`config.mk`:
```
export PLATFORM = ihp-sg13g2
export DESIGN_NAME = param_pipelined_accumulator
export DESIGN_NICKNAME = d
export VERILOG_FILES = /design/src/rtl/param_pipelined_accumulator_pkg.sv /design/src/rtl/param_pipelined_accumulator_pipe_stage.sv /design/src/rtl/param_pipelined_accumulator.sv
export SDC_FILE = /design/constraint.sdc
export NUM_CORES = 1
export LEC_CHECK = 0
export BUFFER_PORTS_ARGS = -buffer_cell sg13g2_buf_2
export CAP_MARGIN = 20
export CORE_ASPECT_RATIO = 0.8
export CORE_UTILIZATION = 43
export DETAILED_ROUTE_END_ITERATION = 12
export REMOVE_ABC_BUFFERS = 1
export SLEW_MARGIN = 5
export SYNTH_ARGS = -nofsm -noshare
export SYNTH_HDL_FRONTEND = slang
export SYNTH_SLANG_ARGS = --single-unit
```
`constraint.sdc`:
```
create_clock -name clk -period 3.65 [get_ports clk]
set_input_delay 0.73 -clock clk [delete_from_list [all_inputs] [get_ports clk]]
set_output_delay 0.73 -clock clk [all_outputs]
set_load 0.03 [all_outputs]
```
`src/rtl/param_pipelined_accumulator_pkg.sv`:
```
// Shared definitions for the pipelined accumulator.
// Latency: n/a (types and constants only).
// Backpressure: n/a.
// Contents: FSM state encoding used by the top-level controller.
package param_pipelined_accumulator_pkg;

  // 2-bit FSM encoding: IDLE -> ISSUE -> DRAIN -> DONE -> IDLE.
  typedef enum logic [1:0] {
    PACC_IDLE  = 2'd0,
    PACC_ISSUE = 2'd1,
    PACC_DRAIN = 2'd2,
    PACC_DONE  = 2'd3
  } pacc_state_e;

endpackage

```
`src/rtl/param_pipelined_accumulator_pipe_stage.sv`:
```
// One valid+data register stage of the accumulator's memory-return pipe.
// Latency: 1 cycle per stage when enabled.
// Backpressure: en=0 holds both valid and data (used for whole-block stall).
// Ports:
//   clk, reset        rising-edge clock, async active-high reset
//   en                load enable; low freezes the stage
//   in_vld, in_dat    upstream valid/data
//   out_vld, out_dat  registered valid/data
module param_pipelined_accumulator_pipe_stage #(
  parameter int WIDTH = 32
) (
  input  logic             clk,
  input  logic             reset,
  input  logic             en,
  input  logic             in_vld,
  input  logic [WIDTH-1:0] in_dat,
  output logic             out_vld,
  output logic [WIDTH-1:0] out_dat
);

  logic             vld_q, vld_d;
  logic [WIDTH-1:0] dat_q, dat_d;

  always_comb begin
    vld_d = vld_q;
    dat_d = dat_q;
    if (en) begin
      vld_d = in_vld;
      dat_d = in_dat;
    end
  end

  always_ff @(posedge clk or posedge reset) begin
    if (reset) begin
      vld_q <= 1'b0;
      dat_q <= '0;
    end else begin
      vld_q <= vld_d;
      dat_q <= dat_d;
    end
  end

  assign out_vld = vld_q;
  assign out_dat = dat_q;

endmodule

```
`src/rtl/param_pipelined_accumulator.sv`:
```
// Pipelined accumulator: reads LEN words from an async-read memory starting at
//   base_addr and sums them; optional saturation via macro ACC_SATURATE_EN.
// Latency: word issued in cycle t is visible in sum at t+PIPE_DEPTH+1; 1 word/cycle.
// Backpressure: stall=1 freezes FSM, counters, mem_addr, every pipe stage and sum.
// Ports:
//   clk, reset         rising-edge clock, async active-high reset
//   start              begin a run (taken only in IDLE and not stalled)
//   base_addr, len     first word address / word count, latched at start
//   stall              freeze the block this cycle
//   mem_addr, mem_data word address out, same-cycle read data in
//   sum                accumulator value
//   busy               high in ISSUE and DRAIN
//   done               one-cycle pulse when sum is final (never while stalled)
//   overflow           sticky carry-out flag for the current run
module param_pipelined_accumulator
  import param_pipelined_accumulator_pkg::*;
#(
  parameter int WIDTH      = 32,
  parameter int ADDR_W     = 30,
  parameter int LEN_W      = 16,
  parameter int PIPE_DEPTH = 1
) (
  input  logic              clk,
  input  logic              reset,
  input  logic              start,
  input  logic [ADDR_W-1:0] base_addr,
  input  logic [LEN_W-1:0]  len,
  input  logic              stall,
  output logic [ADDR_W-1:0] mem_addr,
  input  logic [WIDTH-1:0]  mem_data,
  output logic [WIDTH-1:0]  sum,
  output logic              busy,
  output logic              done,
  output logic              overflow
);

  pacc_state_e       state_q, state_d;
  logic [ADDR_W-1:0] addr_q, addr_d;
  logic [LEN_W-1:0]  remain_q, remain_d;
  logic [WIDTH-1:0]  sum_q, sum_d;
  logic              ovf_q, ovf_d;
  logic              busy_q, busy_d;
  logic              done_q, done_d;

  // Index 0 is the pipe input; index k is the output of stage k.
  logic [PIPE_DEPTH:0] pipe_vld;
  logic [WIDTH-1:0]    pipe_dat [PIPE_DEPTH+1];

  assign pipe_vld[0] = (state_q == PACC_ISSUE);
  assign pipe_dat[0] = mem_data;

  for (genvar k = 0; k < PIPE_DEPTH; k++) begin : g_pipe
    param_pipelined_accumulator_pipe_stage #(
      .WIDTH (WIDTH)
    ) u_stage (
      .clk     (clk),
      .reset   (reset),
      .en      (~stall),
      .in_vld  (pipe_vld[k]),
      .in_dat  (pipe_dat[k]),
      .out_vld (pipe_vld[k+1]),
      .out_dat (pipe_dat[k+1])
    );
  end

  // One extra bit captures the carry-out of the unsigned add.
  logic [WIDTH:0] add_full;
  assign add_full = {1'b0, sum_q} + {1'b0, pipe_dat[PIPE_DEPTH]};

  // Any word still upstream of the last stage. The last stage's word commits
  // on the coming edge, so DRAIN can finish once everything before it is empty.
  logic upstream_vld;
  always_comb begin
    upstream_vld = 1'b0;
    for (int k = 1; k < PIPE_DEPTH; k++) begin
      upstream_vld = upstream_vld | pipe_vld[k];
    end
  end

  always_comb begin
    state_d  = state_q;
    addr_d   = addr_q;
    remain_d = remain_q;
    sum_d    = sum_q;
    ovf_d    = ovf_q;

    if (!stall) begin
      if (pipe_vld[PIPE_DEPTH]) begin
        if (add_full[WIDTH]) begin
          ovf_d = 1'b1;
        end
`ifdef ACC_SATURATE_EN
        // Once clamped, the sum stays at all-ones for the rest of the run.
        if (add_full[WIDTH] || ovf_q) begin
          sum_d = '1;
        end else begin
          sum_d = add_full[WIDTH-1:0];
        end
`else
        sum_d = add_full[WIDTH-1:0];
`endif
      end

      case (state_q)
        PACC_IDLE: begin
          if (start) begin
            addr_d   = base_addr;
            remain_d = len;
            sum_d    = '0;
            ovf_d    = 1'b0;
            state_d  = (len == '0) ? PACC_DONE : PACC_ISSUE;
          end
        end
        PACC_ISSUE: begin
          addr_d   = addr_q + ADDR_W'(1);
          remain_d = remain_q - LEN_W'(1);
          if (remain_q == LEN_W'(1)) begin
            state_d = PACC_DRAIN;
          end
        end
        PACC_DRAIN: begin
          if (!upstream_vld) begin
            state_d = PACC_DONE;
          end
        end
        default: begin
          state_d = PACC_IDLE;
        end
      endcase
    end

    busy_d = (state_d == PACC_ISSUE) || (state_d == PACC_DRAIN);
    done_d = (state_d == PACC_DONE);
  end

  always_ff @(posedge clk or posedge reset) begin
    if (reset) begin
      state_q  <= PACC_IDLE;
      addr_q   <= '0;
      remain_q <= '0;
      sum_q    <= '0;
      ovf_q    <= 1'b0;
      busy_q   <= 1'b0;
      done_q   <= 1'b0;
    end else begin
      state_q  <= state_d;
      addr_q   <= addr_d;
      remain_q <= remain_d;
      sum_q    <= sum_d;
      ovf_q    <= ovf_d;
      busy_q   <= busy_d;
      done_q   <= done_d;
    end
  end

  assign mem_addr = addr_q;
  assign sum      = sum_q;
  assign busy     = busy_q;
  // A stall during DONE holds the state, so the pulse is simply deferred.
  assign done     = done_q & ~stall;
  assign overflow = ovf_q;

endmodule

```
`ihp-sg13g2_excerpts/config.mk`:
```
# From ihp-sg13g2/config.mk (excerpt)
# A value set with ?= is a default, which the design's own settings replace.
export DONT_USE_CELLS += \
sg13g2_lgcp_1 \
sg13g2_sighold \
sg13g2_slgcp_1 \
sg13g2_dfrbp_2
export MIN_ROUTING_LAYER    ?= Metal2
export MAX_ROUTING_LAYER    ?= Metal5
```
`ihp-sg13g2_excerpts/tech.lef`:
```
# From ihp-sg13g2/lef/sg13g2_tech.lef (excerpt)
LAYER Metal2
  TYPE ROUTING ;
  DIRECTION VERTICAL ;
  PITCH 0.48 ;
  WIDTH 0.20 ;
END Metal2
LAYER Metal3
  TYPE ROUTING ;
  DIRECTION HORIZONTAL ;
  PITCH 0.42 ;
  WIDTH 0.20 ;
END Metal3
LAYER Metal4
  TYPE ROUTING ;
  DIRECTION VERTICAL ;
  PITCH 0.48 ;
  WIDTH 0.20 ;
END Metal4
LAYER Metal5
  TYPE ROUTING ;
  DIRECTION HORIZONTAL ;
  PITCH 0.42 ;
  WIDTH 0.20 ;
END Metal5
# From ihp-sg13g2/lef/sg13g2_stdcell.lef (excerpt)
SITE CoreSite
  CLASS CORE ;
  SIZE 0.48 BY 3.78 ;
END CoreSite
```
`ihp-sg13g2_excerpts/setRC.tcl`:
```
# From ihp-sg13g2/setRC.tcl (excerpt)
# Resistance in kohm and capacitance in pF, per um of wire. Final timing uses extracted values instead.
set_layer_rc -layer Metal2 -resistance 2.53519E-03 -capacitance 1.69121E-04
set_layer_rc -layer Metal3 -resistance 1.54329E-03 -capacitance 1.82832E-04
set_layer_rc -layer Metal4 -resistance 6.31424E-04 -capacitance 1.66454E-04
set_layer_rc -layer Metal5 -resistance 6.84051E-04 -capacitance 8.57431E-05
set_wire_rc -signal -resistance 2.07259E-03 -capacitance 1.73072E-04
set_wire_rc -clock -resistance 2.48603E-03 -capacitance 1.44812E-04
```
`ihp-sg13g2_excerpts/cells.lib`:
```
/* Excerpt of the cell library that the flow read, with its values unchanged. It holds, for a
   selection of cell families, the type with the most instances after synthesis of run 1. Some cells
   of the worst setup path after synthesis of run 1 are included. Some of that path's arcs have
   their delay table, with only the index points near the path's slews and loads. Where several
   tables fit an arc's edges, the slowest sets its delay; tables that set no delay on this path are
   left out. Everything else is left out. */
/* ihp-sg13g2/lib/sg13g2_stdcell_typ_1p20V_25C.lib */
library (sg13g2_stdcell_typ_1p20V_25C) {
  delay_model : table_lookup;
  capacitive_load_unit (1,pf);
  leakage_power_unit : "1pW";
  time_unit : "1ns";
  voltage_unit : "1V";
  nom_temperature : 25;
  nom_voltage : 1.2;
  operating_conditions (sg13g2_stdcell_typ_1p20V_25C) {
    process : 1;
    temperature : 25;
    voltage : 1.2;
  }
  lu_table_template (TIMING_DELAY_7x7ds1) {
    variable_1 : input_net_transition;
    variable_2 : total_output_net_capacitance;
  }
  cell (sg13g2_a21oi_1) {
    area : 9.072;
    cell_leakage_power : 114.477;
    pin (Y) {
      direction : "output";
      function : "!((A1*A2)+B1)";
    }
    pin (A1) {
      direction : "input";
      capacitance : 0.00301392;
    }
    pin (A2) {
      direction : "input";
      capacitance : 0.00304949;
    }
    pin (B1) {
      direction : "input";
      capacitance : 0.00287829;
    }
  }
  cell (sg13g2_a22oi_1) {
    area : 10.8486;
    pin (Y) {
      direction : "output";
      function : "!((A1*A2)+(B1*B2))";
      timing () {
        related_pin : "A2";
        timing_sense : negative_unate;
        timing_type : combinational;
        when : "(A1 * B1)";
        cell_fall (TIMING_DELAY_7x7ds1) {
          index_1 ("0.0186, 0.0966");
          index_2 ("0.001, 0.0234");
          values ( \
            "0.0483823, 0.143352", \
            "0.0785711, 0.180684" \
          );
        }
      }
    }
    pin (A1) {
      direction : "input";
      capacitance : 0.00310361;
    }
    pin (A2) {
      direction : "input";
      capacitance : 0.00309569;
    }
    pin (B1) {
      direction : "input";
      capacitance : 0.00303787;
    }
    pin (B2) {
      direction : "input";
      capacitance : 0.00301539;
    }
  }
  cell (sg13g2_and3_1) {
    area : 12.7008;
    pin (X) {
      direction : "output";
      function : "(A*B*C)";
      timing () {
        related_pin : "C";
        timing_sense : positive_unate;
        timing_type : combinational;
        cell_rise (TIMING_DELAY_7x7ds1) {
          index_1 ("0.0186, 0.0966");
          index_2 ("0.001, 0.0234");
          values ( \
            "0.102966, 0.178324", \
            "0.132, 0.208011" \
          );
        }
      }
    }
    pin (A) {
      direction : "input";
      capacitance : 0.00253572;
    }
    pin (B) {
      direction : "input";
      capacitance : 0.00251441;
    }
    pin (C) {
      direction : "input";
      capacitance : 0.00252248;
    }
  }
  cell (sg13g2_buf_1) {
    area : 7.2576;
    cell_leakage_power : 110.317;
    pin (X) {
      direction : "output";
      function : "A";
    }
    pin (A) {
      direction : "input";
      capacitance : 0.00226339;
    }
  }
  cell (sg13g2_buf_8) {
    area : 23.5872;
    pin (X) {
      direction : "output";
      function : "A";
      timing () {
        related_pin : "A";
        timing_sense : positive_unate;
        timing_type : combinational;
        cell_rise (TIMING_DELAY_7x7ds1) {
          index_1 ("0.0186, 0.0966, 0.174, 0.3294");
          index_2 ("0.001, 0.1872, 0.312");
          values ( \
            "0.0558704, 0.128711, 0.172578", \
            "0.0936785, 0.167695, 0.211413", \
            "0.118276, 0.194256, 0.23788", \
            "0.153844, 0.234287, 0.277558" \
          );
        }
      }
    }
    pin (A) {
      direction : "input";
      capacitance : 0.00856578;
    }
  }
  cell (sg13g2_dfrbpq_1) {
    area : 48.9888;
    cell_leakage_power : 510.516;
    pin (Q) {
      direction : "output";
      function : "IQ";
      timing () {
        related_pin : "CLK";
        timing_sense : non_unate;
        timing_type : rising_edge;
        cell_rise (TIMING_DELAY_7x7ds1) {
          index_1 ("0.0186, 0.0966, 0.174");
          index_2 ("0.0234, 0.039, 0.0648");
          values ( \
            "0.221556, 0.264872, 0.336742", \
            "0.259702, 0.303134, 0.374646", \
            "0.28525, 0.328671, 0.400172" \
          );
        }
      }
    }
    pin (CLK) {
      direction : "input";
      capacitance : 0.00276968;
    }
    pin (D) {
      direction : "input";
      capacitance : 0.00141962;
    }
    pin (RESET_B) {
      direction : "input";
      capacitance : 0.00508666;
    }
    ff (IQ,IQN) {
      clear : "RESET_B'";
      clocked_on : "CLK";
      next_state : "D";
    }
  }
  cell (sg13g2_nand2_1) {
    area : 7.2576;
    cell_leakage_power : 81.2456;
    pin (Y) {
      direction : "output";
      function : "!(A*B)";
    }
    pin (A) {
      direction : "input";
      capacitance : 0.00288593;
    }
    pin (B) {
      direction : "input";
      capacitance : 0.00297812;
    }
  }
  cell (sg13g2_nand2_2) {
    area : 10.8864;
    pin (Y) {
      direction : "output";
      function : "!(A*B)";
      timing () {
        related_pin : "B";
        timing_sense : negative_unate;
        timing_type : combinational;
        cell_fall (TIMING_DELAY_7x7ds1) {
          index_1 ("0.0186, 0.0966, 0.174");
          index_2 ("0.001, 0.0468");
          values ( \
            "0.0335398, 0.133185", \
            "0.0573555, 0.170153", \
            "0.0707263, 0.201703" \
          );
        }
      }
    }
    pin (A) {
      direction : "input";
      capacitance : 0.00559162;
    }
    pin (B) {
      direction : "input";
      capacitance : 0.00571313;
    }
  }
  cell (sg13g2_nor3_2) {
    area : 16.3296;
    pin (Y) {
      direction : "output";
      function : "!(A+B+C)";
      timing () {
        related_pin : "C";
        timing_sense : negative_unate;
        timing_type : combinational;
        cell_rise (TIMING_DELAY_7x7ds1) {
          index_1 ("0.0186, 0.0966");
          index_2 ("0.001, 0.0468, 0.078");
          values ( \
            "0.0462979, 0.253526, 0.390759", \
            "0.0695274, 0.282839, 0.420789" \
          );
        }
      }
    }
    pin (A) {
      direction : "input";
      capacitance : 0.00575969;
    }
    pin (B) {
      direction : "input";
      capacitance : 0.0057518;
    }
    pin (C) {
      direction : "input";
      capacitance : 0.00557185;
    }
  }
  cell (sg13g2_o21ai_1) {
    area : 9.072;
    cell_leakage_power : 126.64;
    pin (Y) {
      direction : "output";
      function : "!((A1+A2)*B1)";
      timing () {
        related_pin : "B1";
        timing_sense : negative_unate;
        timing_type : combinational;
        when : "(!A1 * A2)";
        cell_rise (TIMING_DELAY_7x7ds1) {
          index_1 ("0.0186, 0.0966");
          index_2 ("0.001, 0.0234");
          values ( \
            "0.0262113, 0.103863", \
            "0.049992, 0.147256" \
          );
        }
      }
    }
    pin (A1) {
      direction : "input";
      capacitance : 0.00337155;
    }
    pin (A2) {
      direction : "input";
      capacitance : 0.0033406;
    }
    pin (B1) {
      direction : "input";
      capacitance : 0.00320963;
    }
  }
}
```
### Word level (Yosys, flattened, before mapping)

Cells that the tools add are included.

| word-level totals | value |
|---|---|
| bits of input ports | 82 |
| flip-flop bits (word level) | 116 |

| cells by class | value |
|---|---|
| add/subtract/negate cells | 3 |
| reduce and logical (&&, ||, !) cells | 5 |
| eq/ne operators | 7 |
| bitwise logic cells | 2 |
| muxes and demuxes | 16 |

Operators with widths:

| operator | count |
|---|---|
| $mux 32 | 3 |
| $pmux 30 s2 | 1 |
| $add 32x32->33 | 1 |
| $pmux 16 s2 | 1 |
| $add 30x1->30 const B | 1 |
| $mux 30 | 1 |
| $eq 16x1->1 const B | 1 |
| $logic_not 16->1 | 1 |
| $mux 16 | 1 |
| $sub 16x1->16 const B | 1 |
| $mux 2 | 4 |
| $eq 2x2->1 const B | 3 |
| $pmux 2 s3 | 1 |
| $eq 2x1->1 const B | 2 |
| $mux 1 | 4 |
| $reduce_and 3->1 | 1 |
| $logic_not 2->1 | 1 |
| $ne 2x2->1 const B | 1 |
| $reduce_bool 2->1 | 1 |
| $and 1x1->1 | 1 |
| $logic_or 1x1->1 | 1 |
| $not 1->1 | 1 |

### Longest topological paths before layout

Gate-level depths: netlist of run 1.

| depth | value |
|---|---|
| depth after elaboration | 7 |
| mapped depth | 19 |
| gate-level depth less buffers | 13 |

### By module

Synthesis of run 1 repeated with hierarchy kept, for this count alone.

| unflattened totals | value |
|---|---|
| cell total of the unflattened synthesis | 947 |
| area, all modules | 13706.4 um^2 |

Modules (own cells, without submodules):

| module | area an instance (um^2) | cells an instance | instances |
|---|---|---|---|
| param_pipelined_accumulator | 11298.7 | 876 | 1 |
| param_pipelined_accumulator_pipe_stage | 2407.7 | 71 | 1 |

### Worst setup path before layout of run 1

Ideal clock, no wire load.

| path | value |
|---|---|
| path type | register -> register |
| start | register addr_q[1], in the netlist mem_addr[1] |
| end | register addr_q[24], in the netlist mem_addr[24] |
| period minus slack after synthesis | 2.359 ns |
| stages on the path, launching flop included | 20 |
| arrival time | 2.229 ns |
| path slack | 1.291 ns |
| data required time | 3.519 ns |
| cell sequence | dfrbpq_1 buf_8 and4_1 buf_8 and3_1 buf_8 nand3_1 buf_4 nor3_2 and2_1 buf_8 and2_2 and3_1 buf_8 nand2_2 nor3_2 and4_1 nand2_2 o21ai_1 a22oi_1 |

| on the way | value |
|---|---|
| cells in the longest elaborated chain, start to end | 2 |

Ends and longest elaborated chain:

| item | line | text |
|---|---|---|
| from (decl) | param_pipelined_accumulator.sv:38 | `logic [ADDR_W-1:0] addr_q, addr_d;` |
| from (signal assigned) | param_pipelined_accumulator.sv:147 | `addr_q <= addr_d;` |
| $add 30x1->30 | param_pipelined_accumulator.sv:115 | `addr_d = addr_q + ADDR_W'(1);` |
| $pmux 30 s2 | param_pipelined_accumulator.sv:104 | `case (state_q)` |

Every way passes these cells.
A chain may end at the register's enable or synchronous reset.

### Final worst setup path of run 1

Ends and elaborated chain as after synthesis.

### The excerpt's cells in the synthesized netlist of run 1

Instances and area:

| cell | count | area of all instances (um^2) |
|---|---|---|
| o21ai_1 | 137 | 1242.9 |
| dfrbpq_1 | 116 | 5682.7 |
| nand2_1 | 92 | 667.7 |
| a21oi_1 | 81 | 734.8 |
| buf_1 | 74 | 537.1 |
| a22oi_1 | 34 | 368.9 |
| and3_1 | 11 | 139.7 |
| buf_8 | 7 | 165.1 |
| nor3_2 | 4 | 65.3 |
| nand2_2 | 2 | 21.8 |
| types not in the excerpt (24) | 416 | 4242.1 |
| all cells | 974 | 13868.0 |

### Slew, load and delay along the worst setup path after synthesis of run 1

Ideal clock, no wire load.

| launch | value |
|---|---|
| path type | register -> register |
| clock arrival at the launching flip-flop | 0.0000 ns |

Arc by arc:

| cell | pins | edge in and out | input slew (ns) | fanout | load (pF) | cell delay (ns) | output arrival (ns) |
|---|---|---|---|---|---|---|---|
| dfrbpq_1 | CLK->Q | rise->rise | 0.0000 | 2 | 0.0387 | 0.2549 | 0.2549 |
| buf_8 | A->X | rise->rise | 0.1644 | 6 | 0.0181 | 0.1222 | 0.3771 |
| and4_1 | B->X | rise->rise | 0.0296 | 1 | 0.0087 | 0.1604 | 0.5375 |
| buf_8 | A->X | rise->rise | 0.0620 | 5 | 0.0154 | 0.0826 | 0.6201 |
| and3_1 | C->X | rise->rise | 0.0233 | 1 | 0.0087 | 0.1307 | 0.7508 |
| buf_8 | A->X | rise->rise | 0.0573 | 5 | 0.0157 | 0.0804 | 0.8312 |
| nand3_1 | C->Y | rise->fall | 0.0232 | 1 | 0.0036 | 0.0741 | 0.9053 |
| buf_4 | A->X | fall->fall | 0.0828 | 5 | 0.0176 | 0.1049 | 1.0103 |
| nor3_2 | A->Y | fall->rise | 0.0306 | 3 | 0.0092 | 0.1104 | 1.1207 |
| and2_1 | B->X | rise->rise | 0.1001 | 1 | 0.0087 | 0.1267 | 1.2474 |
| buf_8 | A->X | rise->rise | 0.0528 | 5 | 0.0154 | 0.0781 | 1.3255 |
| and2_2 | B->X | rise->rise | 0.0229 | 3 | 0.0092 | 0.1022 | 1.4277 |
| and3_1 | C->X | rise->rise | 0.0441 | 1 | 0.0087 | 0.1385 | 1.5662 |
| buf_8 | A->X | rise->rise | 0.0573 | 7 | 0.0246 | 0.0839 | 1.6501 |
| nand2_2 | B->Y | rise->fall | 0.0275 | 4 | 0.0147 | 0.0665 | 1.7166 |
| nor3_2 | C->Y | fall->rise | 0.0589 | 6 | 0.0182 | 0.1375 | 1.8542 |
| and4_1 | D->X | rise->rise | 0.1524 | 2 | 0.0095 | 0.2142 | 2.0684 |
| nand2_2 | B->Y | rise->fall | 0.0668 | 1 | 0.0031 | 0.0532 | 2.1216 |
| o21ai_1 | B1->Y | fall->rise | 0.0286 | 1 | 0.0032 | 0.0370 | 2.1586 |
| a22oi_1 | A2->Y | rise->fall | 0.0696 | 1 | 0.0014 | 0.0700 | 2.2286 |

| at the end point | value |
|---|---|
| arrival time | 2.2286 ns |
| data required time | 3.5193 ns |
| path slack | 1.2907 ns |

==> results of run 1 <==
## cell usage in the layout (no fill, tap or decap), types with 2 or more instances in the layout
master           instances
sg13g2_buf_2           146
sg13g2_o21ai_1         137
sg13g2_dfrbpq_1        116
sg13g2_nand2_1          92
sg13g2_a21oi_1          81
sg13g2_buf_1            78
sg13g2_nor2_1           74
sg13g2_inv_1            69
sg13g2_nand3_1          43
sg13g2_a22oi_1          34
sg13g2_buf_8            33
sg13g2_mux2_1           32
sg13g2_a21o_1           27
sg13g2_nor3_1           26
sg13g2_nand4_1          20
sg13g2_xor2_1           18
sg13g2_xnor2_1          18
sg13g2_nand2b_1         16
sg13g2_buf_16           16
sg13g2_and2_1           13
sg13g2_nor4_1           12
sg13g2_or2_1            11
sg13g2_and3_1           11
sg13g2_a221oi_1         10
sg13g2_nand3b_1          8
sg13g2_nor2b_1           8
sg13g2_and4_1            5
sg13g2_nor3_2            4
sg13g2_or3_1             3
sg13g2_nand2_2           2
## cell type report
| cell class | count | area [sq um] | share of cell area (%) |
|---|---|---|---|
| multi-input combinational | 708 | 7040 | 42.7 |
| timing repair buffer | 224 | 1890 | 11.5 |
| clock inverter | 12 | 65.3 | 0.396 |
| clock buffer | 49 | 1500 | 9.12 |
| sequential | 116 | 5680 | 34.4 |
| inverter | 58 | 318 | 1.92 |
## sequential cells by signal, indices dropped and copies added, names as in the netlist
register / count
done_q: 1
g_pipe.u_stage.out_dat: 32
sum: 32
mem_addr: 30
remain_q: 16
g_pipe.u_stage.out_vld: 1
state_q: 2
busy: 1
overflow: 1
## worst max path at each step
stage | start | to | slack [ns]
global route | mem_addr[1]$_DFFE_PP0P_ | mem_addr[24]$_DFFE_PP0P_ | 1.03
CTS | mem_addr[1]$_DFFE_PP0P_ | mem_addr[24]$_DFFE_PP0P_ | 1.22
floorplan | reset | busy$_DFF_PP0_ | 0.72
detailed placement | mem_addr[1]$_DFFE_PP0P_ | mem_addr[24]$_DFFE_PP0P_ | 1.23
finish | mem_addr[1]$_DFFE_PP0P_ | mem_addr[24]$_DFFE_PP0P_ | 1.20
global placement | mem_addr[1]$_DFFE_PP0P_ | mem_addr[24]$_DFFE_PP0P_ | 1.32
## synthesized netlist by cell type
master,instances
sg13g2_nand3_1,43
sg13g2_nand2b_1,16
sg13g2_nor4_1,12
sg13g2_and2_2,1
sg13g2_xor2_1,18
sg13g2_or2_1,11
sg13g2_nand3b_1,8
sg13g2_nor2_1,74
sg13g2_a22oi_1,34
sg13g2_a21o_1,27
sg13g2_inv_1,57
sg13g2_a221oi_1,10
sg13g2_or4_1,1
sg13g2_buf_4,5
sg13g2_nor2b_1,8
sg13g2_nand2_1,92
sg13g2_nand4_1,20
sg13g2_and4_1,5
sg13g2_buf_1,74
sg13g2_and2_1,13
sg13g2_mux2_1,32
sg13g2_buf_8,7
sg13g2_o21ai_1,137
sg13g2_and3_1,11
sg13g2_nor4_2,1
sg13g2_dfrbpq_1,116
sg13g2_nand2_2,2
sg13g2_nor3_1,26
sg13g2_xnor2_1,18
sg13g2_inv_2,1
sg13g2_or3_1,3
sg13g2_nor3_2,4
sg13g2_buf_2,6
sg13g2_a21oi_1,81
## power breakdown
| group | total [mW] | internal [mW] | switching (mW) |
|---|---|---|---|
| clock network | 1.84 | 1.31 | 0.528 |
| logic | 1.57 | 0.630 | 0.941 |
| registers | 2.51 | 2.20 | 0.313 |
| total | 5.92 | 4.13 | 1.78 |
## metrics by stage
step           total power [mW]  util, %  worst slack, ns
3_3_place_gp               4.05     47.0             1.32
6_report                   5.92     51.9             1.20
2_1_floorplan              3.55        -            0.723
5_1_grt                    6.21     51.9             1.03
3_5_place_dp               4.08     47.0             1.23
4_1_cts                    5.93     51.9             1.22
## tightest hold or removal path: stages, from the launching register on
cell,delay (ns)
sg13g2_dfrbpq_1,0.18
sg13g2_nand2_1,0.04
sg13g2_o21ai_1,0.04
## routing by layer
layer   GRT usage (%)  up-vias  share of wire [%]  wire [um]
Metal3           14.9      148                 46      14600
Metal4          0.139        2                2.4        758
Metal1              -     3840                  -          -
Metal2           21.5     3425                 52      16400
Metal5              0        -              0.022          7
## cells by family after synthesis
logic type | Yosys count | share of synthesized area, %
buffers and inverters | 150 | 8.27
flip-flops | 116 | 41.0
multiplexers | 32 | 4.19
XOR/XNOR | 36 | 3.77
AND/OR/NAND/NOR | 351 | 22.4
AO/OA/AOI/OAI | 289 | 20.4
==> run metrics, run 1 <==
outcome finished with violations; violations in the final reports fanout limit; final cell area excluding filler cells approximately 0.017 sq mm; summed negative setup slack over all endpoints 0 ns; pin count of the biggest net entering global routing 17; number of distinct library cell variants in the gate-level netlist after synthesis 34; mean cell area of the mapped netlist approximately 14 sq um; hold-critical path endpoint remain_q[6]$_DFFE_PP0P_; r2r startpoint mem_addr[1]$_DFFE_PP0P_; wire length of the first global-routing pass between 40,000 and 50,000 um; hold path start remain_q[6]$_DFFE_PP0P_; synthesized area 0.0139 sq mm; Inst Count DP 1,106; DIE WIDTH roughly 240 um; TritonCTS clock tree done; die area around 0.046 sq mm; power per unit of standard cell area between 300 and 400 mW/mm^2; Final Hold Violating Endpoints 0; total number of yosys warnings 1; tap cells 0; number of hold-repair buffers added at the cts stage 0; Crit-path slowest cell sg13g2_dfrbpq_1; setup repair after global routing missed its margin no; slew at the pin closest to its max-slew limit 0.466 ns; clock latency on the worst-skew pair 0.37 ns; leakage dissipation 1050 nW; htree depth 5; Post-Route Skew 0.0110 ns; clock transition time at the flip-flop clock pins of the worst setup and hold paths roughly 0.020 ns; nets approximately 1,200; Crit path buffers/inverters 0; CP endpoint kind register; buffer count from post-CTS setup fixing 0; DRT antenna net count 0; crit share post-route 67.1%; total via count after detailed routing approximately 7,400; cell type with the largest total area after synthesis sg13g2_dfrbpq_1; P&R area growth vs syn 19.0%; vertical die dimension about 200 um; top cell type's share of synthesized area 41.0%; cell count after synthesis 974; floorplan core area 0.0318 sq mm; sinks on the clock net between 100 and 150; total of buffers placed on input and output ports 146; tightest slew margin relative to the limit 81.4%; Placer Congestion 0.489; required time at the endpoint of the critical path 3.89 ns; Via density between 6 and 7; Worst R2R Setup Slack approximately 1.2 ns; number of non-filler instances in the completed layout 1,167; DRC violations left 0; post-synthesis sequential area ratio 41.0%; sequence of cells on the critical path and4_1 > and3_1 > nand3_1 > nor3_2 > and2_1 > and2_2 > and3_1 > nand2_2 > nor3_2 > and4_1 > nand2_2 > o21ai_1 > a22oi_1; maximum ir drop on the vdd rail 0.0145 V; number of gates given a new drive strength after cts 0; dpl hpwl between 20,000 and 25,000 um; number of global-route vias before repair 7,453; highest net fanout along the worst path 7; number of setup violations in the final report 0; number of max-fanout violations in the final report 1; total I/O pin count 147; number of DRC markers in iteration 0 471; total CTS buffers 49; flop and latch count out of synthesis between 100 and 150; Clock Root Buffer sg13g2_buf_8; first-pass detailed-route iteration total 6; initial antenna violation count 0; min-delay worst type register to register; total wirelength of the detailed-routed design ~32,000 um; CTS max path bufs 3; number of antenna repair diodes 0; depth of the worst register-to-register path 13; fill cell count ~1,900; per-cell routed wire length 27.3 um; standard-cell row count between 40 and 50; Worst EP arrival 2.69 ns; max-cap violations 0; logic depth of the worst path, buffers included 13; Fmax achieved 409 MHz; Placed Area 0.0149 sq mm; effective utilization at floorplan 43.6%; fraction of final layout cells sized beyond drive strength 1 between 10% and 20%; total congestion overflow after global routing 0; Largest delay share family, worst path simple AND/OR/NAND/NOR gates; worst reg2reg path endpoint mem_addr[24]$_DFFE_PP0P_; top cells by area in the synthesized netlist sg13g2_dfrbpq_1 41%, sg13g2_o21ai_1 9.0%, sg13g2_a21oi_1 5.3%; delay contributed by the slowest stage of the critical path 0.24 ns; worst slack on hold paths ~0.29 ns; number of instances on the worst hold path 2; Crit Path Category register to register; fin. max-slew vios 0; clock period minus final worst setup slack 2.45 ns; GRT Total Usage under 10%; kind of launch point of the worst setup path register
Power figures use the tool's default switching activity.
==> inputs of run 2 (changes only) <==
==> constraint.sdc (replaced) <==
create_clock -name clk -period 2.3 [get_ports clk]
set_input_delay 0.46 -clock clk [delete_from_list [all_inputs] [get_ports clk]]
set_output_delay 0.46 -clock clk [all_outputs]
set_load 0.03 [all_outputs]
==> run metrics, run 2 (synthesis gave the netlist of run 1 again) <==
most numerous cell on the critical path sg13g2_a22oi_1; outcome finished with violations; Worst R2R Setup Slack 0.09 ns (-1.11 ns); per-cell routed wire length 26.6 um (-2.3%); required time at the endpoint of the critical path 2.54 ns (-1.35 ns); Worst EP arrival 2.45 ns (-0.24 ns); GRT Total Usage 9.09% (+0.098 points); number of global-route vias before repair 7,660 (+2.8%); initial antenna violation count 0 (unchanged); fraction of final layout cells sized beyond drive strength 1 20.4% (+2.9 points); violations in the final reports fanout limit; Placer Congestion 0.499 (+1.9%); tightest slew margin relative to the limit 81.6% (+0.21 points); crit share post-route 96.1% (+29 points); clock transition time at the flip-flop clock pins of the worst setup and hold paths 0.02 ns (about the same); vertical die dimension 196 um (unchanged); number of antenna repair diodes 0 (unchanged); total via count after detailed routing 7,580 (+2.2%); total CTS buffers 49 (unchanged); wire length of the first global-routing pass 50,100 um (+1.7%); number of setup violations in the final report 0 (unchanged); clock latency on the worst-skew pair 0.37 ns (about the same); total congestion overflow after global routing 0 (unchanged); sequence of cells on the critical path a22oi_1 > o21ai_1 > a21o_2 > a22oi_1 > nand4_1 > buf_1 > and3_1 > o21ai_1 > buf_2 > a22oi_1 > nor3_2 > a21oi_1 > xor2_1 > a21o_1 > nand3_1; htree depth 5 (unchanged); number of non-filler instances in the completed layout 1,213 (+3.9%); number of max-fanout violations in the final report 1 (unchanged); worst-case setup slack after placement 0.00431 ns (-1.23 ns); P&R area growth vs syn 22.5%; first-pass detailed-route iteration total 4 (-2); delay contributed by the slowest stage of the critical path 0.21 ns (-0.03 ns); TritonCTS clock tree done; Final Hold Violating Endpoints 0 (unchanged); pin count of the biggest net entering global routing 17 (unchanged); dpl hpwl 24,500 um (+0.75%); nets 1,285 (+3.7%); CTS max path bufs 3 (unchanged); Post-Route Skew 0.0130 ns (+0.00204 ns); power per unit of standard cell area 561 mW/mm^2 (+57%); total I/O pin count 147 (unchanged); commonest non-fill, non-tap cells in the layout 160 x sg13g2_buf_2, 137 x sg13g2_o21ai_1, 105 x sg13g2_buf_1, 101 x sg13g2_dfrbpq_1, 91 x sg13g2_nand2_1; DRT antenna net count 0 (unchanged); Final Core Density 53.5% (+1.6 points); max-cap violations 0 (unchanged); kind of launch point of the worst setup path register; Via density 6.25 (-1.7%); slew at the pin closest to its max-slew limit 0.461 ns (-0.00519 ns); DRC violations left 0 (unchanged); Fmax achieved 452 MHz (+11%); least setup slack across all paths after layout 0.0886 ns (-1.11 ns); sinks on the clock net 116 (unchanged); CP endpoint kind register; Crit-path slowest cell sg13g2_a22oi_1; Crit Path Category register to register; tap cells 0 (unchanged); Clock Root Buffer sg13g2_buf_8; total wirelength of the detailed-routed design 32,300 um (+1.5%); effective utilization at floorplan 43.6% (unchanged); setup repair after global routing missed its margin yes; standard-cell row count 42 (unchanged); number of DRC markers in iteration 0 466 (-1.1%); highest net fanout along the worst path 4 (-3); number of hold-repair buffers added at the cts stage 0 (unchanged); leakage dissipation 1030 nW (-2.5%); Largest delay share family, worst path compound AO/OA/AOI/OAI gates; Inst Count DP 1,131 (+2.3%); min-delay worst type input pin to register; clock period minus final worst setup slack 2.21 ns (-0.236 ns); fin. max-slew vios 0 (unchanged); maximum ir drop on the vdd rail 0.0113 V (-22%); DIE WIDTH 236 um (unchanged); floorplan core area 0.0318 sq mm (unchanged); die area 0.0461 sq mm (unchanged); Crit path buffers/inverters 2 (+2); total of buffers placed on input and output ports 146 (unchanged); leading cell type in the layout, fill and taps excluded sg13g2_buf_2
## run 2: worst reg2reg max path, stage delays in order, from the launching register on
cell and delay (ns):
sg13g2_dfrbpq_2 0.19, sg13g2_a22oi_1 0.11, sg13g2_o21ai_1 0.10, sg13g2_a21o_2 0.18, sg13g2_a22oi_1 0.21, sg13g2_nand4_1 0.20, sg13g2_buf_1 0.11, sg13g2_and3_1 0.09
sg13g2_o21ai_1 0.09, sg13g2_buf_2 0.12, sg13g2_a22oi_1 0.09, sg13g2_nor3_2 0.16, sg13g2_a21oi_1 0.12, sg13g2_xor2_1 0.12, sg13g2_a21o_1 0.13, sg13g2_nand3_1 0.08
## run 2: metal layers
| metal | GRT usage [%] | vias up | routed length (um) |
|---|---|---|---|
| Metal1 | - | 3957 | - |
| Metal4 | 0.334 | 2 | 1070 |
| Metal5 | 0 | - | 31 |
| Metal3 | 15.2 | 172 | 14600 |
| Metal2 | 21.4 | 3449 | 16600 |
## run 2: power breakdown
group | total (mW) | switching (mW) | internal, mW
clock | 2.90 | 0.825 | 2.07
sequential | 3.97 | 0.465 | 3.50
combinational | 2.68 | 1.59 | 1.09
total | 9.54 | 2.88 | 6.66
## run 2: cell type report
cell class / instances / area [sq um]
Clock inverter: 12 / 65.3
Multi-Input combinational cell: 708 / 7080
Sequential cell: 116 / 5710
Inverter: 58 / 318
Timing Repair Buffer: 270 / 2320
Clock buffer: 49 / 1500
Fill cell: 1841 / 14800
## run 2: per-stage QoR
step                area (sq um)  setup TNS, ns  hold WS [ns]  total power, mW
global route               17000         -0.172         0.238             10.0
global placement           15200              0         0.280             6.48
finish                     17000              0         0.277             9.54
CTS                        16800              0         0.264             9.45
floorplan                  13000         -50.23         0.262             5.64
detailed placement         15200              0         0.289             6.52
## run 2: path summary, 6_finish.rpt
path | startpoint | end | cells after the start
worst max-delay path | g_pipe[0].u_stage.out_dat[1]$_DFFE_PP0N_ | sum[31]$_DFFE_PP0N_ | 15
worst max register to register | g_pipe[0].u_stage.out_dat[1]$_DFFE_PP0N_ | sum[31]$_DFFE_PP0N_ | 15
max in group asynchronous | reset | g_pipe[0].u_stage.out_dat[15]$_DFFE_PP0N_ | 5
min in group asynchronous | reset | mem_addr[23]$_DFFE_PP0P_ | 2
worst min register to register | mem_addr[29]$_DFFE_PP0P_ | mem_addr[29]$_DFFE_PP0P_ | 2
worst min-delay path | base_addr[17] | mem_addr[17]$_DFFE_PP0P_ | 3
## run 2: what timing repair did
action                                 4_1_cts  5_1_grt
setup endpoints to repair                    1       12
setup buffers                                2       19
endpoints found under the hold margin        0        0
pin swaps                                    1       24
gates resized for setup                      0       25
cloned                                       0        0
==> inputs of run 3 (changes only) <==
--- a/config.mk
+++ b/config.mk
@@ -5,6 +5,7 @@
 export SDC_FILE = /design/constraint.sdc
 export NUM_CORES = 1
 export LEC_CHECK = 0
+export ABC_AREA = 1
 export BUFFER_PORTS_ARGS = -buffer_cell sg13g2_buf_2
 export CAP_MARGIN = 20
 export CORE_ASPECT_RATIO = 0.8
==> run metrics, run 3 <==
violations in the final reports fanout limit, setup timing; die area 0.0438 sq mm (-5.1%); cell type with the largest total area after synthesis sg13g2_dfrbpq_1; crit share post-route 122% (+26 points); least setup slack across all paths after layout -0.509 ns (-0.598 ns); effective utilization at floorplan 44.4% (+0.78 points); commonest non-fill, non-tap cells in the layout 331 x sg13g2_buf_1, 179 x sg13g2_buf_2, 166 x sg13g2_inv_1, 124 x sg13g2_nand2_1, 115 x sg13g2_o21ai_1; kind of launch point of the worst setup path register; fraction of final layout cells sized beyond drive strength 1 21.1% (+0.74 points); Crit-path slowest cell sg13g2_dfrbpq_2; worst reg2reg path endpoint mem_addr[2]$_DFFE_PP0P_; DRT antenna net count 0 (unchanged); tightest slew margin relative to the limit 87.0% (+5.4 points); initial antenna violation count 0 (unchanged); r2r startpoint mem_addr[0]$_DFFE_PP0P_; Worst R2R Setup Slack -0.51 ns (-0.60 ns); most used standard cell by instance count after synthesis sg13g2_nand2_1; htree depth 5 (unchanged); synthesized area 0.0130 sq mm (-6.1%); outcome finished with violations; required time at the endpoint of the critical path 2.53 ns (about the same); clock transition time at the flip-flop clock pins of the worst setup and hold paths 0.02 ns (about the same); Crit Path Category register to register; fin. max-slew vios 0 (unchanged); Fmax achieved 356 MHz (-21%); Worst EP arrival 3.04 ns (+0.59 ns); DIE WIDTH 230 um (-2.6%); mean cell area of the mapped netlist 13.3 sq um (-6.8%); number of instances on the worst hold path 3 (unchanged); capturing instance or port of the critical path mem_addr[2]$_DFFE_PP0P_; sinks on the clock net 116 (unchanged); standard-cell row count 40 (-4.8%); TritonCTS clock tree done; Post-Route Skew 0.0118 ns (-0.00125 ns); min-delay worst type input pin to register; post-synthesis sequential area ratio 43.6% (+2.7 points); highest net fanout along the worst path 2 (-2); clock latency on the worst-skew pair 0.37 ns (about the same); tap cells 0 (unchanged); cell count after synthesis 982 (+0.82%); delay contributed by the slowest stage of the critical path 0.18 ns (-0.03 ns); CTS max path bufs 3 (unchanged); total via count after detailed routing 8,283 (+9.3%); Design Power 10.1 mW (+6.0%); number of distinct library cell variants in the gate-level netlist after synthesis 27 (-21%); critical path launch point mem_addr[0]$_DFFE_PP0P_; number of antenna repair diodes 0 (unchanged); Largest delay share family, worst path buffers and inverters; top cells by area in the synthesized netlist sg13g2_dfrbpq_1 44%, sg13g2_nand2_1 9.5%, sg13g2_o21ai_1 8.0%; leakage dissipation 796 nW (-23%); leading cell type in the layout, fill and taps excluded sg13g2_buf_1; slew at the pin closest to its max-slew limit 0.326 ns (-0.135 ns); Crit path buffers/inverters 33 (+31); share of the synthesized netlist area taken by xor and xnor gates 3.01% (-0.76 points); Primary FF master, synth sg13g2_dfrbpq_1; nets 1,593 (+24%); number of non-filler instances in the completed layout 1,521 (+25%); setup repair after global routing missed its margin yes; Inst Count DP 1,237 (+9.4%); top cell type's share of synthesized area 43.6% (+2.7 points); share of synthesized cell area in and, or, nand and nor gates 25.1% (+2.8 points); DRC violations left 0 (unchanged); proportion of synthesized area in mux cells 3.48% (-0.70 points); number of global-route vias before repair 8,337 (+8.8%); P&R area growth vs syn 43.2%; total number of yosys warnings 1 (unchanged); floorplan core area 0.0293 sq mm (-7.7%); Clock Root Buffer sg13g2_buf_8; most used standard cells in the synthesized netlist 170 x sg13g2_nand2_1, 154 x sg13g2_inv_1, 116 x sg13g2_dfrbpq_1; maximum ir drop on the vdd rail 0.0116 V (+3.0%); Via density 5.45 (-13%); logic depth of the worst path, buffers included 36 (+21); wire length of the first global-routing pass 52,900 um (+5.6%); total wirelength of the detailed-routed design 34,400 um (+6.6%); CP endpoint kind register; Compound-Gate Fraction of Synth Area 16.1% (-4.4 points); dpl hpwl 23,100 um (-6.0%); clock period minus final worst setup slack 2.81 ns (+0.598 ns); number of max-fanout violations in the final report 1 (unchanged); first-pass detailed-route iteration total 5 (+1); total of buffers placed on input and output ports 146 (unchanged); max-cap violations 0 (unchanged); vertical die dimension 191 um (-2.5%); number of setup violations in the final report 26 (+26); pin count of the biggest net entering global routing 17 (unchanged); fill cell count 1,538 (-16%); depth of the worst register-to-register path 36 (+21); GRT Total Usage 10.3% (+1.2 points); number of DRC markers in iteration 0 548 (+18%); Final Hold Violating Endpoints 0 (unchanged); Placer Congestion 0.527 (+5.8%); power per unit of standard cell area 542 mW/mm^2 (-3.4%); total congestion overflow after global routing 0 (unchanged); most numerous cell on the critical path sg13g2_buf_1; flop and latch count out of synthesis 116 (unchanged); number of hold-repair buffers added at the cts stage 0 (unchanged); dominant combinational cell family by area after synthesis simple AND/OR/NAND/NOR gates; per-cell routed wire length 22.6 um (-15%); total I/O pin count 147 (unchanged); total CTS buffers 49 (unchanged)
-- run 3: cell types whose count changed after synthesis, sizes merged, moves of 12 or more --
cell	change
inv	+97
nor2	+35
xor2	-15
and2	-12
nand3	+22
nor3	-24
nand2	+93
nand4	-15
o21ai	-22
a22oi	-20
buf	-55
-- run 3: power by group --
group,total [mW],switching (mW),internal (mW)
Sequential,3.71,0.286,3.43
Clock,2.90,0.831,2.07
Combinational,3.49,2.01,1.48
-- run 3: how the worst min path moves through the flow --
stage | from | endpoint | slack (ns)
floorplan | remain_q[11]$_DFFE_PP0P_ | remain_q[11]$_DFFE_PP0P_ | 0.28
global placement | overflow$_DFFE_PP0N_ | overflow$_DFFE_PP0N_ | 0.29
detailed placement | remain_q[9]$_DFFE_PP0P_ | remain_q[9]$_DFFE_PP0P_ | 0.30
CTS | mem_data[28] | g_pipe[0].u_stage.out_dat[28]$_DFFE_PP0N_ | 0.25
global route | mem_data[8] | g_pipe[0].u_stage.out_dat[8]$_DFFE_PP0N_ | 0.22
finish | mem_data[28] | g_pipe[0].u_stage.out_dat[28]$_DFFE_PP0N_ | 0.27
-- run 3: timing repair --
action | 4_1_cts | 5_1_grt
resized for setup | 42 | 56
endpoints found under the setup margin | 13 | 32
setup buffers | 260 | 132
pin swaps | 15 | 17
-- run 3: metal layers --
layer   track usage, %  vias up  part of all wire (%)  routed length, um
Metal1               -     4326                     -                  -
Metal2            25.4     3713                    53              18200
Metal3            16.3      244                    43              14800
Metal4           0.464        0                   4.4               1500
Metal5               0        -                     0                  0
-- run 3: cell type report --
cell class                      count  area, sq um  share of cell area [%]
Clock buffer                       49         1500                    8.06
Clock inverter                     12         65.3                   0.350
Inverter                          155          846                    4.53
Multi-Input combinational cell    674         6400                    34.3
Sequential cell                   116         5690                    30.5
Timing Repair Buffer              515         4140                    22.2
-- run 3: tightest hold or removal path: stages --
cell and delay, ns:
sg13g2_buf_2 0.05, sg13g2_nor2_1 0.03, sg13g2_a21oi_1 0.03
-- run 3: cell families (layout without fill, tap and decap cells) --
kind of cell,after synthesis,count (layout)
mux,25,25
flops,116,116
xor+xnor,27,27
buf+inv,192,731
simple gates,402,402
compound gates,220,220
-- run 3: per-stage QoR --
step                      utilization [%]  setup slack (ns)  hold slack, ns  setup TNS [ns]  area [sq um]
after floorplan                         -             -2.54           0.279         -139.25         12700
after global placement               51.6            -0.236           0.288           -1.60         15100
after detailed placement             51.6            -0.346           0.297           -2.54         15100
after CTS                            62.9            -0.148           0.250           -2.42         18400
after global routing                 63.6            -0.739           0.221          -14.24         18700
final                                63.6            -0.509           0.268           -6.97         18700
